--- src/rtl/imem_arbiter_if.sv ---
// imem_arbiter_if: request/response bus for both ports plus the memory-side
// strobes of imem_arbiter. The arbiter connects through the slave modport; the
// requesters and the memory sit on the master side.
interface imem_arbiter_if #(
    parameter int ADDR_W = 16,
    parameter int DATA_W = 32
);
    logic              p0_req;
    logic [ADDR_W-1:0] p0_addr;
    logic              p0_gnt;
    logic [DATA_W-1:0] p0_rdata;
    logic              p0_rvalid;

    logic              p1_req;
    logic              p1_we;
    logic [ADDR_W-1:0] p1_addr;
    logic [DATA_W-1:0] p1_wdata;
    logic              p1_gnt;
    logic [DATA_W-1:0] p1_rdata;
    logic              p1_rvalid;

    logic [ADDR_W-1:0] mem_addr;
    logic [DATA_W-1:0] mem_wdata;
    logic              mem_wn;
    logic              mem_rd;
    logic [DATA_W-1:0] mem_rdata;
    logic              busy;

    modport slave (
        input  p0_req, p0_addr, p1_req, p1_we, p1_addr, p1_wdata, mem_rdata,
        output p0_gnt, p0_rdata, p0_rvalid, p1_gnt, p1_rdata, p1_rvalid,
               mem_addr, mem_wdata, mem_wn, mem_rd, busy
    );

    modport master (
        output p0_req, p0_addr, p1_req, p1_we, p1_addr, p1_wdata, mem_rdata,
        input  p0_gnt, p0_rdata, p0_rvalid, p1_gnt, p1_rdata, p1_rvalid,
               mem_addr, mem_wdata, mem_wn, mem_rd, busy
    );
endinterface

--- src/rtl/imem_arbiter.sv ---
// imem_arbiter: two-port arbiter and access sequencer for the instruction
// memory. Port 0 fetches (read-only); port 1 loads/debugs (read/write).
// One access at a time: ISSUE drives the strobes for one cycle, WAIT covers
// the memory read latency, RESP pulses rvalid and re-arbitrates.
// Build option: define IMEM_ARB_RR_EN for round-robin arbitration; otherwise
// port 1 has fixed priority over port 0.
module imem_arbiter #(
    parameter int ADDR_W = 16,
    parameter int DATA_W = 32,
    parameter int RD_LAT = 1
) (
    input  logic          clk,
    input  logic          rst,
    imem_arbiter_if.slave bus
);
    localparam logic [2:0] LAT_C = 3'(RD_LAT);

    typedef enum logic [1:0] {
        S_IDLE  = 2'd0,
        S_ISSUE = 2'd1,
        S_WAIT  = 2'd2,
        S_RESP  = 2'd3
    } state_e;

    state_e            state_q, state_d;
    logic              cur_port_q, cur_port_d;
    logic              cur_we_q, cur_we_d;
    logic [2:0]        cnt_q, cnt_d;
    logic              p0_gnt_q, p0_gnt_d, p1_gnt_q, p1_gnt_d;
    logic              p0_rvalid_q, p0_rvalid_d, p1_rvalid_q, p1_rvalid_d;
    logic [DATA_W-1:0] p0_rdata_q, p0_rdata_d, p1_rdata_q, p1_rdata_d;
    logic [ADDR_W-1:0] mem_addr_q, mem_addr_d;
    logic [DATA_W-1:0] mem_wdata_q, mem_wdata_d;
    logic              mem_wn_q, mem_wn_d, mem_rd_q, mem_rd_d;
    logic              busy_q, busy_d;
    logic              any_req_s, win_port_s, sel_port_s, grant_s;

    assign any_req_s = bus.p0_req | bus.p1_req;

`ifdef IMEM_ARB_RR_EN
    logic last_q, last_d;

    // Round-robin pick: on a tie the port not served last wins
    always_comb begin
        if (bus.p0_req && bus.p1_req) begin
            win_port_s = ~last_q;
        end else if (bus.p1_req) begin
            win_port_s = 1'b1;
        end else begin
            win_port_s = 1'b0;
        end
    end
`else
    // Fixed priority pick: the loader port always beats the fetch port
    always_comb begin
        if (bus.p1_req) begin
            win_port_s = 1'b1;
        end else begin
            win_port_s = 1'b0;
        end
    end
`endif

    // Next state, latched request fields and next values of all outputs
    always_comb begin
        state_d     = state_q;
        cur_port_d  = cur_port_q;
        cur_we_d    = cur_we_q;
        cnt_d       = cnt_q;
        mem_addr_d  = mem_addr_q;
        mem_wdata_d = mem_wdata_q;
        p0_rdata_d  = p0_rdata_q;
        p1_rdata_d  = p1_rdata_q;
        p0_gnt_d    = 1'b0;
        p1_gnt_d    = 1'b0;
        p0_rvalid_d = 1'b0;
        p1_rvalid_d = 1'b0;
        mem_wn_d    = 1'b0;
        mem_rd_d    = 1'b0;
        grant_s     = 1'b0;
        sel_port_s  = win_port_s;
`ifdef IMEM_ARB_RR_EN
        last_d      = last_q;
`endif
        case (state_q)
            S_IDLE, S_RESP: begin
                state_d = S_IDLE;
                grant_s = any_req_s;
            end
            S_ISSUE: begin
                if (cur_we_q) begin
                    // The port being granted still holds req this cycle; that
                    // request is the one being served, so only the other port
                    // can be a pending request for a back-to-back grant.
                    state_d    = S_IDLE;
                    sel_port_s = ~cur_port_q;
                    if (cur_port_q) begin
                        grant_s = bus.p0_req;
                    end else begin
                        grant_s = bus.p1_req;
                    end
                end else begin
                    state_d = S_WAIT;
                    cnt_d   = LAT_C;
                end
            end
            S_WAIT: begin
                if (cnt_q == 3'd1) begin
                    state_d = S_RESP;
                    if (cur_port_q) begin
                        p1_rdata_d  = bus.mem_rdata;
                        p1_rvalid_d = 1'b1;
                    end else begin
                        p0_rdata_d  = bus.mem_rdata;
                        p0_rvalid_d = 1'b1;
                    end
                end else begin
                    cnt_d = cnt_q - 3'd1;
                end
            end
            default: begin
                state_d = S_IDLE;
            end
        endcase

        if (grant_s) begin
            state_d    = S_ISSUE;
            cur_port_d = sel_port_s;
            if (sel_port_s) begin
                cur_we_d    = bus.p1_we;
                mem_addr_d  = bus.p1_addr;
                mem_wdata_d = bus.p1_wdata;
                p1_gnt_d    = 1'b1;
                mem_wn_d    = bus.p1_we;
                mem_rd_d    = ~bus.p1_we;
            end else begin
                cur_we_d   = 1'b0;
                mem_addr_d = bus.p0_addr;
                p0_gnt_d   = 1'b1;
                mem_rd_d   = 1'b1;
            end
`ifdef IMEM_ARB_RR_EN
            last_d = sel_port_s;
`endif
        end else begin
            cur_port_d = cur_port_q;
        end

        busy_d = (state_d == S_ISSUE) || (state_d == S_WAIT);
    end

    // State and output registers; reset clears everything and drops any pending read
    always_ff @(posedge clk or posedge rst) begin
        if (rst) begin
            state_q     <= S_IDLE;
            cur_port_q  <= 1'b0;
            cur_we_q    <= 1'b0;
            cnt_q       <= 3'd0;
            p0_gnt_q    <= 1'b0;
            p1_gnt_q    <= 1'b0;
            p0_rvalid_q <= 1'b0;
            p1_rvalid_q <= 1'b0;
            p0_rdata_q  <= {DATA_W{1'b0}};
            p1_rdata_q  <= {DATA_W{1'b0}};
            mem_addr_q  <= {ADDR_W{1'b0}};
            mem_wdata_q <= {DATA_W{1'b0}};
            mem_wn_q    <= 1'b0;
            mem_rd_q    <= 1'b0;
            busy_q      <= 1'b0;
`ifdef IMEM_ARB_RR_EN
            last_q      <= 1'b0;
`endif
        end else begin
            state_q     <= state_d;
            cur_port_q  <= cur_port_d;
            cur_we_q    <= cur_we_d;
            cnt_q       <= cnt_d;
            p0_gnt_q    <= p0_gnt_d;
            p1_gnt_q    <= p1_gnt_d;
            p0_rvalid_q <= p0_rvalid_d;
            p1_rvalid_q <= p1_rvalid_d;
            p0_rdata_q  <= p0_rdata_d;
            p1_rdata_q  <= p1_rdata_d;
            mem_addr_q  <= mem_addr_d;
            mem_wdata_q <= mem_wdata_d;
            mem_wn_q    <= mem_wn_d;
            mem_rd_q    <= mem_rd_d;
            busy_q      <= busy_d;
`ifdef IMEM_ARB_RR_EN
            last_q      <= last_d;
`endif
        end
    end

    assign bus.p0_gnt    = p0_gnt_q;
    assign bus.p1_gnt    = p1_gnt_q;
    assign bus.p0_rvalid = p0_rvalid_q;
    assign bus.p1_rvalid = p1_rvalid_q;
    assign bus.p0_rdata  = p0_rdata_q;
    assign bus.p1_rdata  = p1_rdata_q;
    assign bus.mem_addr  = mem_addr_q;
    assign bus.mem_wdata = mem_wdata_q;
    assign bus.mem_wn    = mem_wn_q;
    assign bus.mem_rd    = mem_rd_q;
    assign bus.busy      = busy_q;
endmodule

--- src/flat_wrapper.sv ---
// flat-port wrapper written by rule: the top's interface ports become plain ports
module imem_arbiter_flat 
#(
    parameter int ADDR_W = 16,
    parameter int DATA_W = 32,
    parameter int RD_LAT = 1
)
  (clk, rst, bus_p0_req, bus_p0_addr, bus_p1_req, bus_p1_we, bus_p1_addr, bus_p1_wdata, bus_mem_rdata, bus_p0_gnt, bus_p0_rdata, bus_p0_rvalid, bus_p1_gnt, bus_p1_rdata, bus_p1_rvalid, bus_mem_addr, bus_mem_wdata, bus_mem_wn, bus_mem_rd, bus_busy);
  imem_arbiter_if #(.ADDR_W(ADDR_W), .DATA_W(DATA_W)) bus_i ();
  input  logic clk;
  input  logic rst;
  input wire logic [$bits(bus_i.p0_req)-1:0] bus_p0_req;
  input wire logic [$bits(bus_i.p0_addr)-1:0] bus_p0_addr;
  input wire logic [$bits(bus_i.p1_req)-1:0] bus_p1_req;
  input wire logic [$bits(bus_i.p1_we)-1:0] bus_p1_we;
  input wire logic [$bits(bus_i.p1_addr)-1:0] bus_p1_addr;
  input wire logic [$bits(bus_i.p1_wdata)-1:0] bus_p1_wdata;
  input wire logic [$bits(bus_i.mem_rdata)-1:0] bus_mem_rdata;
  output wire logic [$bits(bus_i.p0_gnt)-1:0] bus_p0_gnt;
  output wire logic [$bits(bus_i.p0_rdata)-1:0] bus_p0_rdata;
  output wire logic [$bits(bus_i.p0_rvalid)-1:0] bus_p0_rvalid;
  output wire logic [$bits(bus_i.p1_gnt)-1:0] bus_p1_gnt;
  output wire logic [$bits(bus_i.p1_rdata)-1:0] bus_p1_rdata;
  output wire logic [$bits(bus_i.p1_rvalid)-1:0] bus_p1_rvalid;
  output wire logic [$bits(bus_i.mem_addr)-1:0] bus_mem_addr;
  output wire logic [$bits(bus_i.mem_wdata)-1:0] bus_mem_wdata;
  output wire logic [$bits(bus_i.mem_wn)-1:0] bus_mem_wn;
  output wire logic [$bits(bus_i.mem_rd)-1:0] bus_mem_rd;
  output wire logic [$bits(bus_i.busy)-1:0] bus_busy;
  assign bus_i.p0_req = bus_p0_req;
  assign bus_i.p0_addr = bus_p0_addr;
  assign bus_i.p1_req = bus_p1_req;
  assign bus_i.p1_we = bus_p1_we;
  assign bus_i.p1_addr = bus_p1_addr;
  assign bus_i.p1_wdata = bus_p1_wdata;
  assign bus_i.mem_rdata = bus_mem_rdata;
  assign bus_p0_gnt = bus_i.p0_gnt;
  assign bus_p0_rdata = bus_i.p0_rdata;
  assign bus_p0_rvalid = bus_i.p0_rvalid;
  assign bus_p1_gnt = bus_i.p1_gnt;
  assign bus_p1_rdata = bus_i.p1_rdata;
  assign bus_p1_rvalid = bus_i.p1_rvalid;
  assign bus_mem_addr = bus_i.mem_addr;
  assign bus_mem_wdata = bus_i.mem_wdata;
  assign bus_mem_wn = bus_i.mem_wn;
  assign bus_mem_rd = bus_i.mem_rd;
  assign bus_busy = bus_i.busy;
  imem_arbiter #(.ADDR_W(ADDR_W), .DATA_W(DATA_W), .RD_LAT(RD_LAT)) u_core (.clk(clk), .rst(rst), .bus(bus_i));
endmodule
--- config.mk ---
export PLATFORM = ihp-sg13g2
export DESIGN_NAME = imem_arbiter_flat
export DESIGN_NICKNAME = d
export VERILOG_FILES = /design/src/rtl/imem_arbiter_if.sv /design/src/rtl/imem_arbiter.sv /design/src/flat_wrapper.sv
export SDC_FILE = /design/constraint.sdc
export NUM_CORES = 1
export LEC_CHECK = 0
export ABC_AREA = 1
export BUFFER_PORTS_ARGS = -buffer_cell sg13g2_buf_4
export CAP_MARGIN = 0
export CORE_MARGIN = 25
export CORE_UTILIZATION = 31
export CTS_BUF_LIST = sg13g2_buf_8
export DETAILED_ROUTE_END_ITERATION = 6
export SLEW_MARGIN = 20
export SYNTH_ARGS = -nofsm -noshare
export SYNTH_HDL_FRONTEND = slang
export SYNTH_SLANG_ARGS = --single-unit
--- constraint.sdc ---
create_clock -name clk -period 5.7 [get_ports clk]
set_clock_uncertainty 0.2 [all_clocks]
set_input_delay 0.57 -clock clk [delete_from_list [all_inputs] [get_ports clk]]
set_output_delay 0.57 -clock clk [all_outputs]
set_load 0.1 [all_outputs]
# Word level (Yosys, flattened, before mapping)
# Cells that the tools add are included.
# classes
n_eq_ne	8
add_sub_neg	1
muxes	28
reduce_logical	8
bitwise	3
# ops
operator	n
1-bit two-way mux	19
16-bit two-way mux	1
3-bit AND reduction	3
2-bit equality test, second input constant	3
2-bit two-way mux	3
3-bit two-way mux	2
2-bit case mux with 3 select lines	1
3-bit case mux with 2 select lines	1
2-bit by 1-bit equality test with 1-bit output, second input constant	2
2-bit != test, second input constant	2
3-bit by 1-bit equality test with 1-bit output, second input constant	1
3-bit by 1-bit subtractor with 3-bit output, second input constant	1
2-bit zero test	1
1-bit NOT	2
1-bit case mux with 2 select lines	1
2-bit AND reduction	1
2-bit nonzero test	1
2-bit OR reduction	1
1-bit logical OR	1
1-bit OR	1
# word_totals
out_inout_bits	119
reg_bits	126
elab_cells	63
in_bits	101

# Depth between registers and ports, before layout
# Gate-level depths: netlist of run 1.
# logic_depth
word_depth	6
ltp_mapped	10
mapped_depth_nobuf	8

# Worst setup path after synthesis of run 1
# Ideal clock, no wire load.
# synth_timing
kind	input-to-reg
startpoint	input bus_p1_req
endpoint	register u_core.mem_wdata_q[0], in the netlist u_core.bus.mem_wdata[0]
n_path_buf	3
t_arrival_ns	1.108
cell_stages	8
path_slack_ns	4.270
setup_time_ns	0.122
cell_sequence	nand2_1 -> o21ai_1 -> buf_2 -> nand3_1 -> buf_2 -> buf_4 -> nand2_1 -> nand2_1
# synth_between
elab_chain_len	4
elab_cells_between_ends	8
cone_classes	mux (6); bitwise (1); reduce/logical (1)
# synth_rtl
element	line_no	text
start, declared	flat_wrapper.sv:14	input wire logic [$bits(bus_i.p1_req)-1:0] bus_p1_req;
1-bit two-way mux (on tied branches)	imem_arbiter.sv:97, imem_arbiter.sv:56	
1-bit two-way mux	imem_arbiter.sv:91	if (cur_we_q) begin
1-bit case mux with 2 select lines / 1-bit two-way mux (equally long branches)	imem_arbiter.sv:85	case (state_q)
2-bit AND reduction (no line) *	n/a	
end signal, assigned	imem_arbiter.sv:166	mem_wdata_q <= {DATA_W{1'b0}};
end signal, assigned	imem_arbiter.sv:185	mem_wdata_q <= mem_wdata_d;
end, declared	imem_arbiter.sv:33	logic [DATA_W-1:0] mem_wdata_q, mem_wdata_d;
# Every way passes the cells marked *; elsewhere a longest branch is shown, timed or not.
# A chain may end at the register's enable or synchronous reset.

==> qor.yml, run 1 <==
outcome:
  outcome: "finished with violations"
  violations: "fanout limit"
layout:
  num_antenna_cells: 0
  syn2layout_area_growth_pct: 45.1
  drive_above_1_share_pct: 31.8
  nets: 963
timing:
  finalHoldViolations: 0
  drv_fanout: 1
  fin_crit_ps: 1940
  setup_slack_ps: 3760
  tightest_slew_ps: 340
  slew_headroom_pct: 86.4
  rsz0062_at_grt: "no"
  slew_violations: 0
  fmax_mhz: 516
  setup_violations: 0
  whs_ps: 87.9
  setup_tns_ps: 0
  post-route-period-util_pct: 34.0
die:
  die_area_um2: 51600
  io_pins: 220
  start_util_pct: 31.7
  core_um2: 30600
  fp.dieH_um: 227
  rows: 46
  n_tap_cell: 0
  fp.dieW_um: 227
critical_path:
  cp-start-kind: "primary input"
  critical-path-slowest-cell: "buf_1"
  cp.arrival_ps: 1850
  startpoint: "rst"
  cp.required_ps: 5620
  cp_cell_sequence: "buf_4, inv_1, buf_1, buf_1, buf_1, buf_1, buf_1"
  crit_top_cell: "buf_1"
  worstRegToRegCells: 8
  cp_max_fo: 8
  worst_setup_path_end_kind: "asynchronous set/reset pin"
  critical-path-max-stage-delay_ps: 260
  reg2reg_from: "u_core.state_q[0]$_DFF_PP0_"
  r2r_slack_ps: 3760
  critPathKind: "in -> async"
global_route:
  grt_max_degree: 17
  grtUsageTotal_pct: 6.43
  antenna_found_initial: 0
  grt_pass1_wl_um: 36700
  grt_overflow: 0
  grt_pass1_vias: 4963
power:
  peakVddDrop_mv: 6.85
  p_total_mw: 5.39
  clock_power_share_pct: 17.1
  p_seq_share_pct: 36.3
  leakage_nw: 1150
  p_sw_share_pct: 43.1
  p_comb_share_pct: 46.5
  p_per_area_nw_per_um2: 382
  p_int_mw: 3.07
  power.switching_mw: 2.32
routing:
  vias_per_cell: 5.30
  wl_per_cell_um: 28.6
  route.vias.total: 4566
  detail-route-antenna-nets: 0
  drt_iter0_drc: 290
  drt_wl_total_um: 24600
  post-route-drc-count: 0
  drt_pass1_iterations: 4
yosys:
  synth_nets: 661
  yosysSeqAreaShare_pct: 63.5
  ys.warnings.count: 1
  syn_area_per_cell_um2: 17.4
  synth.cell_area_um2: 9720
  synthDistinctLibCells: 20
  syn_inst: 560
  synth_seq_cells: 126
clock_tree:
  numCtsBuffers: 49
  clkTransAtPathRegs_ps: 20
  worstSkewPairLatency_ps: 300
  cts_sinks: 126
  ctsResizeCount: 0
  cts_tree: "built"
  post-cts-setup-buffer-count: 0
  clockBufferDepth: 3
  cts_root_buf: "buf_8"
  hold_buffers: 0
  htree_levels: 5
placement:
  dp_hpwl_um: 20200
  gp_congestion: 0.557
  portBuffers: 219
  place_worst_setup_slack_ps: 3420
hold_path:
  worstHoldPathType: "reg -> reg"
  min-delay-start: "u_core.bus.mem_wdata[5]$_DFFE_PP0P_"
  worst_hold_path.num_cells: 2
run:
  cap_viol_max_count: 0
state kept, by name, summed over array words and instances, names as in the netlist, 2 cells and up:
signal                flops
u_core.bus.mem_addr      16
u_core.bus.p0_rdata      32
u_core.bus.mem_wdata     32
u_core.state_q            2
u_core.cnt_q              3
u_core.bus.p1_rdata      32
cells in the final DEF (no fill, tap or decap), types with 3 or more instances in the layout:
master / Yosys / layout
a21oi_1: 3 / 3
buf_1: 8 / 68
buf_4: 15 / 219
buf_8: 4 / 49
dfrbpq_1: 126 / 126
inv_1: 58 / 60
nand2_1: 206 / 206
nand4_1: 32 / 32
nor2_1: 4 / 4
o21ai_1: 82 / 82
cells by family (layout without fill, tap and decap cells):
kind of cell / Yosys count / after routing / synth area share [%]
DFF: 126 / 126 / 63.5
AOI/OAI and AO/OA: 86 / 86 / 8.05
xor gates and xnor gates: 1 / 1 / 0.149
buffers and inverters: 96 / 398 / 8.05
and+or+nand+nor: 251 / 251 / 20.2
stage by stage:
| step | cell area, um^2 | utilization, % | cells |
|---|---|---|---|
| 6_report | 14100 | 46.0 | 862 |
| 5_1_grt | 14100 | 46.0 | 862 |
| 4_1_cts | 14100 | 46.0 | 862 |
| 3_5_place_dp | 12900 | 42.2 | 811 |
| 3_3_place_gp | 12900 | 42.2 | 811 |
| 2_1_floorplan | 9720 | - | 560 |
power groups by stage:
stage | Clock, mW | Sequential [mW] | Combinational, mW
2_1_floorplan | 0 | 3.27 | 0.524
3_3_place_gp | 0 | 1.96 | 2.52
3_5_place_dp | 0 | 1.97 | 2.53
4_1_cts | 0.936 | 1.96 | 2.53
5_1_grt | 0.979 | 1.99 | 2.65
6_report | 0.923 | 1.96 | 2.51
worst max-delay path, delay by kind of cell:
family | cells | cell delay (ps)
buffers and inverters | 7 | 1290
area by class of cell:
class / count / area, um^2
multi-input cells: 338 / 2760
inverters: 60 / 330
flip-flops and latches: 126 / 6170
clock buffers: 49 / 1160
fillers: 1828 / 16500
clock inverters: 2 / 10.9
repair buffers: 287 / 3670
final timing paths:
| kind | endpoint |
|---|---|
| setup reg to reg | u_core.bus.mem_wdata[17]$_DFFE_PP0P_ |
| hold / removal | u_core.bus.mem_wdata[5]$_DFFE_PP0P_ |
| min in group asynchronous | u_core.bus.mem_wdata[14]$_DFFE_PP0P_ |
| hold reg to reg | u_core.bus.mem_wdata[5]$_DFFE_PP0P_ |
| setup / recovery | u_core.bus.mem_addr[9]$_DFFE_PP0P_ |
| max in group clk | u_core.bus.mem_wdata[17]$_DFFE_PP0P_ |
synth_stat cells (all sizes together):
master | n | area, um^2
nor2b | 1 | 9.07
a21oi | 3 | 27.2
nand2b | 2 | 18.1
xor2 | 1 | 14.5
dfrbpq | 126 | 6170
nor3 | 1 | 16.3
inv | 60 | 330
o21ai | 82 | 744
nand3 | 2 | 18.1
a22oi | 1 | 10.8
nor2 | 5 | 39.9
nand4 | 32 | 348
nand2 | 208 | 1520
buf | 36 | 452
metal layers:
| layer | routed length (um) | up-vias | share of wire [%] | global-route usage, % |
|---|---|---|---|---|
| Metal5 | 0 | - | 0 | 0 |
| Metal4 | 173 | 0 | 0.70 | 0 |
| Metal3 | 10400 | 31 | 42 | 9.70 |
| Metal2 | 14100 | 2052 | 57 | 16.8 |
| Metal1 | - | 2483 | - | - |
Power figures use the tool's default switching activity.
==> inputs of run 2 (changes only) <==
==> constraint.sdc (replaced) <==
create_clock -name clk -period 1.56 [get_ports clk]
set_clock_uncertainty 0.2 [all_clocks]
set_input_delay 0.156 -clock clk [delete_from_list [all_inputs] [get_ports clk]]
set_output_delay 0.156 -clock clk [all_outputs]
set_load 0.1 [all_outputs]
==> qor.yml, run 2 (synthesized netlist as in run 1, its figures left out) <==
outcome:
  outcome: "finished with violations"
  violations: "fanout limit"
hold_path:
  worst_hold_path.num_cells: 2
  worstHoldPathType: "reg -> reg"
  min_to: "u_core.bus.p0_rdata[9]$_DFFE_PP0P_"
  min-delay-start: "u_core.bus.p0_rdata[9]$_DFFE_PP0P_"
run:
  cap_viol_max_count: 0
clock_tree:
  cts_root_buf: "buf_8"
  worstSkewPairLatency_ps: 300
  numCtsBuffers: 49
  cts_sinks: 126
  clkTransAtPathRegs_ps: 20
  clockBufferDepth: 3
  cts_tree: "built"
  htree_levels: 5
die:
  core_um2: 30600
  fp.dieH_um: 227
  fp.dieW_um: 227
  die_area_um2: 51600
  io_pins: 220
  n_tap_cell: 0
  start_util_pct: 31.7
  rows: 46
timing:
  post-route-period-util_pct: 94.8
  fin_crit_ps: 1480
  slew_violations: 0
  fmax_mhz: 676
  setup_tns_ps: 0
  finalHoldViolations: 0
  tightest_slew_ps: 240
  setup_violations: 0
  setup_slack_ps: 80.8
  drv_fanout: 1
  slew_headroom_pct: 90.4
layout:
  stdcell_count: 984
  syn2layout_area_growth_pct: 64.8
  final_common_cell: "buf_4"
  fill_cells: 1654
  nets: 1085
  drive_above_1_share_pct: 30.1
  num_antenna_cells: 0
  layout_common_cells: "buf_4, nand2_1, dfrbpq_1"
critical_path:
  cp.required_ps: 1540
  critPathKind: "reg -> reg"
  cp_max_fo: 8
  cp-start-kind: "flop"
  worst_setup_path_end_kind: "flop"
  reg2reg_from: "u_core.state_q[0]$_DFF_PP0_"
  worstRegToRegCells: 11
  r2r_slack_ps: 80
  r2r_end: "u_core.bus.mem_addr[11]$_DFFE_PP0P_"
  cp.arrival_ps: 1460
global_route:
  grt_max_degree: 17
  grt_pass1_wl_um: 40800
  grt_pass1_vias: 5500
  antenna_found_initial: 0
  grtUsageTotal_pct: 7.15
  grt_overflow: 0
placement:
  portBuffers: 219
  gp_congestion: 0.559
  dp_hpwl_um: 20400
  place_worst_setup_slack_ps: 0.480
  dp.cells: 829
routing:
  vias_per_cell: 5.29
  drt_iter0_drc: 277
  drt_wl_total_um: 27700
  wl_metal3_um: 11300
  detail-route-antenna-nets: 0
  route.vias.total: 5208
  wl_metal2_um: 15800
  wl_per_cell_um: 28.1
  drt_pass1_iterations: 4
  route.metal4.wl_um: 596
  post-route-drc-count: 0
power:
  peakVddDrop_mv: 32.0
  leakage_nw: 1080
  p_total_mw: 20.1
  p_per_area_nw_per_um2: 1260
[run 2: changes by cell type in the layout (fill, tap and decap cells not counted), sizes merged]
cell,change
buf,+22
dlygate4sd3,+100
[run 2: final cells by class]
class	instances	area, um^2	area share (%)
Clock buffer	49	1160	7.21
Timing Repair Buffer	409	5580	34.8
Clock inverter	2	10.9	0.0680
Sequential cell	126	6170	38.5
Multi-Input combinational cell	338	2770	17.3
Inverter	60	336	2.10
[run 2: repair_timing]
action,CTS,global route
endpoints found under the setup margin,0,42
endpoints found under the hold margin,117,0
setup buffers,0,4
resized for setup,0,4
hold buffers,100,0
[run 2: through the flow]
| step | util [%] | cell area (um^2) | hold WS (ps) |
|---|---|---|---|
| 2_1_floorplan | - | 9720 | 56.2 |
| 3_3_place_gp | 42.9 | 13200 | 80.8 |
| 3_5_place_dp | 43.0 | 13200 | 81.5 |
| 4_1_cts | 52.1 | 16000 | 89.7 |
| 5_1_grt | 52.3 | 16000 | 100 |
| 6_report | 52.3 | 16000 | 85.9 |
[run 2: worst max-delay path by stage]
stage	from	to	slack [ps]	cells after the start
after global routing	u_core.state_q[0]$_DFF_PP0_	u_core.bus.mem_wdata[13]$_DFFE_PP0P_	-50	8
after CTS	u_core.state_q[0]$_DFF_PP0_	u_core.bus.mem_wdata[16]$_DFFE_PP0P_	3	6
after detailed placement	u_core.state_q[0]$_DFF_PP0_	u_core.bus.mem_addr[10]$_DFFE_PP0P_	0.5	9
final	u_core.state_q[0]$_DFF_PP0_	u_core.bus.mem_addr[11]$_DFFE_PP0P_	80	11
after floorplan	u_core.state_q[0]$_DFF_PP0_	u_core.bus.mem_wdata[0]$_DFFE_PP0P_	370	8
after global placement	u_core.state_q[0]$_DFF_PP0_	u_core.bus.mem_wdata[16]$_DFFE_PP0P_	120	6
[run 2: worst max-delay path: stages (launching register included)]
cell,delay (ps)
dfrbpq_1,210
nand3_1,140
nand2_1,60
o21ai_1,60
buf_2,110
buf_8,90
buf_8,70
buf_2,110
buf_1,90
o21ai_1,110
nand2_1,70
nand2_1,30
[run 2: where the power goes]
| group | internal (mW) | switching, mW |
|---|---|---|
| clock network | 2.30 | 1.10 |
| registers | 6.59 | 0.571 |
| logic | 2.59 | 6.97 |
| total | 11.5 | 8.64 |
[run 2: routing by layer]
| layer | GRT usage (%) | part of all wire (%) | vias to the layer above |
|---|---|---|---|
| Metal4 | 0.298 | 2.2 | 0 |
| Metal1 | - | - | 2735 |
| Metal3 | 10.5 | 41 | 76 |
| Metal2 | 18.8 | 57 | 2397 |
| Metal5 | 0 | 0 | - |
==> inputs of run 3 (changes only) <==
--- a/config.mk
+++ b/config.mk
@@ -12,6 +12,7 @@
 export CORE_UTILIZATION = 31
 export CTS_BUF_LIST = sg13g2_buf_8
 export DETAILED_ROUTE_END_ITERATION = 6
+export PLACE_DENSITY = 0.67
 export SLEW_MARGIN = 20
 export SYNTH_ARGS = -nofsm -noshare
 export SYNTH_HDL_FRONTEND = slang
==> qor.yml, run 3 (synthesized netlist as in run 1, its figures left out) <==
timing:
  tightest_slew_ps: 250
  finalHoldViolations: 0
  whs_ps: 86.3
  rsz0062_at_grt: "no"
  fin_crit_ps: 1480
  setup_violations: 0
  fmax_mhz: 676
  setup_slack_ps: 80.1
  slew_headroom_pct: 90.0
  slew_violations: 0
  post-route-period-util_pct: 94.9
  setup_tns_ps: 0
  drv_fanout: 1
die:
  rows: 46
  fp.dieW_um: 227
  io_pins: 220
  start_util_pct: 31.7
  core_um2: 30600
  fp.dieH_um: 227
  die_area_um2: 51600
  n_tap_cell: 0
clock_tree:
  cts_sinks: 126
  htree_levels: 5
  worstSkewPairLatency_ps: 300
  numCtsBuffers: 49
  clockBufferDepth: 3
  cts_root_buf: "buf_8"
  cts_tree: "built"
  clkTransAtPathRegs_ps: 20
critical_path:
  cp.required_ps: 1540
  cp_max_fo: 8
  critical-path-slowest-cell: "dfrbpq_1"
  worst_setup_path_end_kind: "flop"
  reg2reg_from: "u_core.state_q[0]$_DFF_PP0_"
  critPathKind: "reg -> reg"
  startpoint: "u_core.state_q[0]$_DFF_PP0_"
  cp-start-kind: "flop"
  critical-path-max-stage-delay_ps: 200
  cp.arrival_ps: 1460
  cp_cell_sequence: "nand3_1, o21ai_1, buf_4, buf_1, nand4_1, nand2_1"
run:
  cap_viol_max_count: 0
global_route:
  grtUsageTotal_pct: 7.19
  antenna_found_initial: 0
  grt_pass1_wl_um: 41300
  grt_pass1_vias: 5468
  grt_overflow: 0
  grt_max_degree: 17
layout:
  multiInputGateArea_um2: 2760
  final_area_um2: 16000
  fill_cells: 1631
  stdcell_count: 981
  register_area_um2: 6170
  syn2layout_area_growth_pct: 64.3
  layout_common_cells: "buf_4, nand2_1, dfrbpq_1"
  final_common_cell: "buf_4"
  drive_above_1_share_pct: 29.8
  num_antenna_cells: 0
  nets: 1082
routing:
  wl_per_cell_um: 28.2
  drt_pass1_iterations: 4
  detail-route-antenna-nets: 0
  post-route-drc-count: 0
  vias_per_cell: 5.39
  route.vias.total: 5287
  drt_wl_total_um: 27600
  drt_iter0_drc: 310
power:
  clock_power_share_pct: 16.8
  leakage_nw: 1090
  power.switching_mw: 8.62
  p_int_mw: 11.5
  p_comb_share_pct: 47.6
  p_sw_share_pct: 43.0
  p_per_area_nw_per_um2: 1260
  p_seq_share_pct: 35.7
  peakVddDrop_mv: 17.4
placement:
  place_area_um2: 13100
  dp.cells: 828
  dp_hpwl_um: 20600
  gp_congestion: 0.555
  place_worst_setup_slack_ps: 71.6
  portBuffers: 219
hold_path:
  min-delay-start: "u_core.bus.mem_wdata[26]$_DFFE_PP0P_"
  worstHoldPathType: "reg -> reg"
outcome:
  violations: "fanout limit"
  outcome: "finished with violations"
run 3: changes by cell type in the layout (fill, tap and decap cells not counted):
| cell | before | now |
|---|---|---|
| buf_8 | 52 | 50 |
| nand2_1 | 205 | 206 |
| buf_4 | 225 | 226 |
| nand2_2 | 3 | 2 |
| buf_2 | 11 | 9 |
run 3: power by group through the flow:
stage | clock network (mW) | registers [mW] | logic [mW]
finish | 3.36 | 7.16 | 9.55
global route | 3.57 | 7.28 | 10.1
CTS | 3.41 | 7.16 | 9.57
detailed placement | 0 | 7.18 | 9.38
global placement | 0 | 7.17 | 9.34
floorplan | 0 | 11.9 | 1.91
run 3: worst paths after layout:
check / endpoint / slack [ps] / cells after the start
max in group asynchronous: u_core.bus.mem_wdata[23]$_DFFE_PP0P_ / 410 / 5
worst max-delay path: u_core.bus.mem_wdata[31]$_DFFE_PP0P_ / 80 / 6
worst max register to register: u_core.bus.mem_wdata[31]$_DFFE_PP0P_ / 80 / 6
min in group asynchronous: u_core.bus.mem_wdata[13]$_DFFE_PP0P_ / 290 / 3
worst min-delay path: u_core.bus.mem_wdata[26]$_DFFE_PP0P_ / 90 / 2
worst min register to register: u_core.bus.mem_wdata[26]$_DFFE_PP0P_ / 90 / 2
run 3: final cells by class:
class                      instances  area share, %
sequential                       126           38.7
clock inverter                     2         0.0682
inverter                          60           2.10
clock buffer                      49           7.24
multi-input combinational        338           17.3
timing repair buffer             406           34.6
run 3: stage by stage:
step                      utilization, %  total power, mW
final                               52.1             20.1
after floorplan                        -             13.8
after detailed placement            42.9             16.6
after global placement              42.9             16.5
after CTS                           52.0             20.1
after global routing                52.1             20.9
run 3: timing repair:
item | in CTS | in global routing
resized for setup | 0 | 3
hold endpoints to repair | 117 | 0
endpoints found under the setup margin | 0 | 15
setup buffers | 0 | 2
hold buffers | 100 | 0
run 3: worst max-delay path, delay by kind of cell, from the launching register on:
kind,cells,cell delay [ps]
AO/OA/AOI/OAI,1,200
flip-flops,1,200
AND/OR/NAND/NOR,3,400
buffers and inverters,2,360
run 3: layer usage:
metal	wire [um]	global-route usage (%)
Metal2	16000	19.7
Metal3	10700	10.1
Metal4	879	0.0681
Metal5	27	0
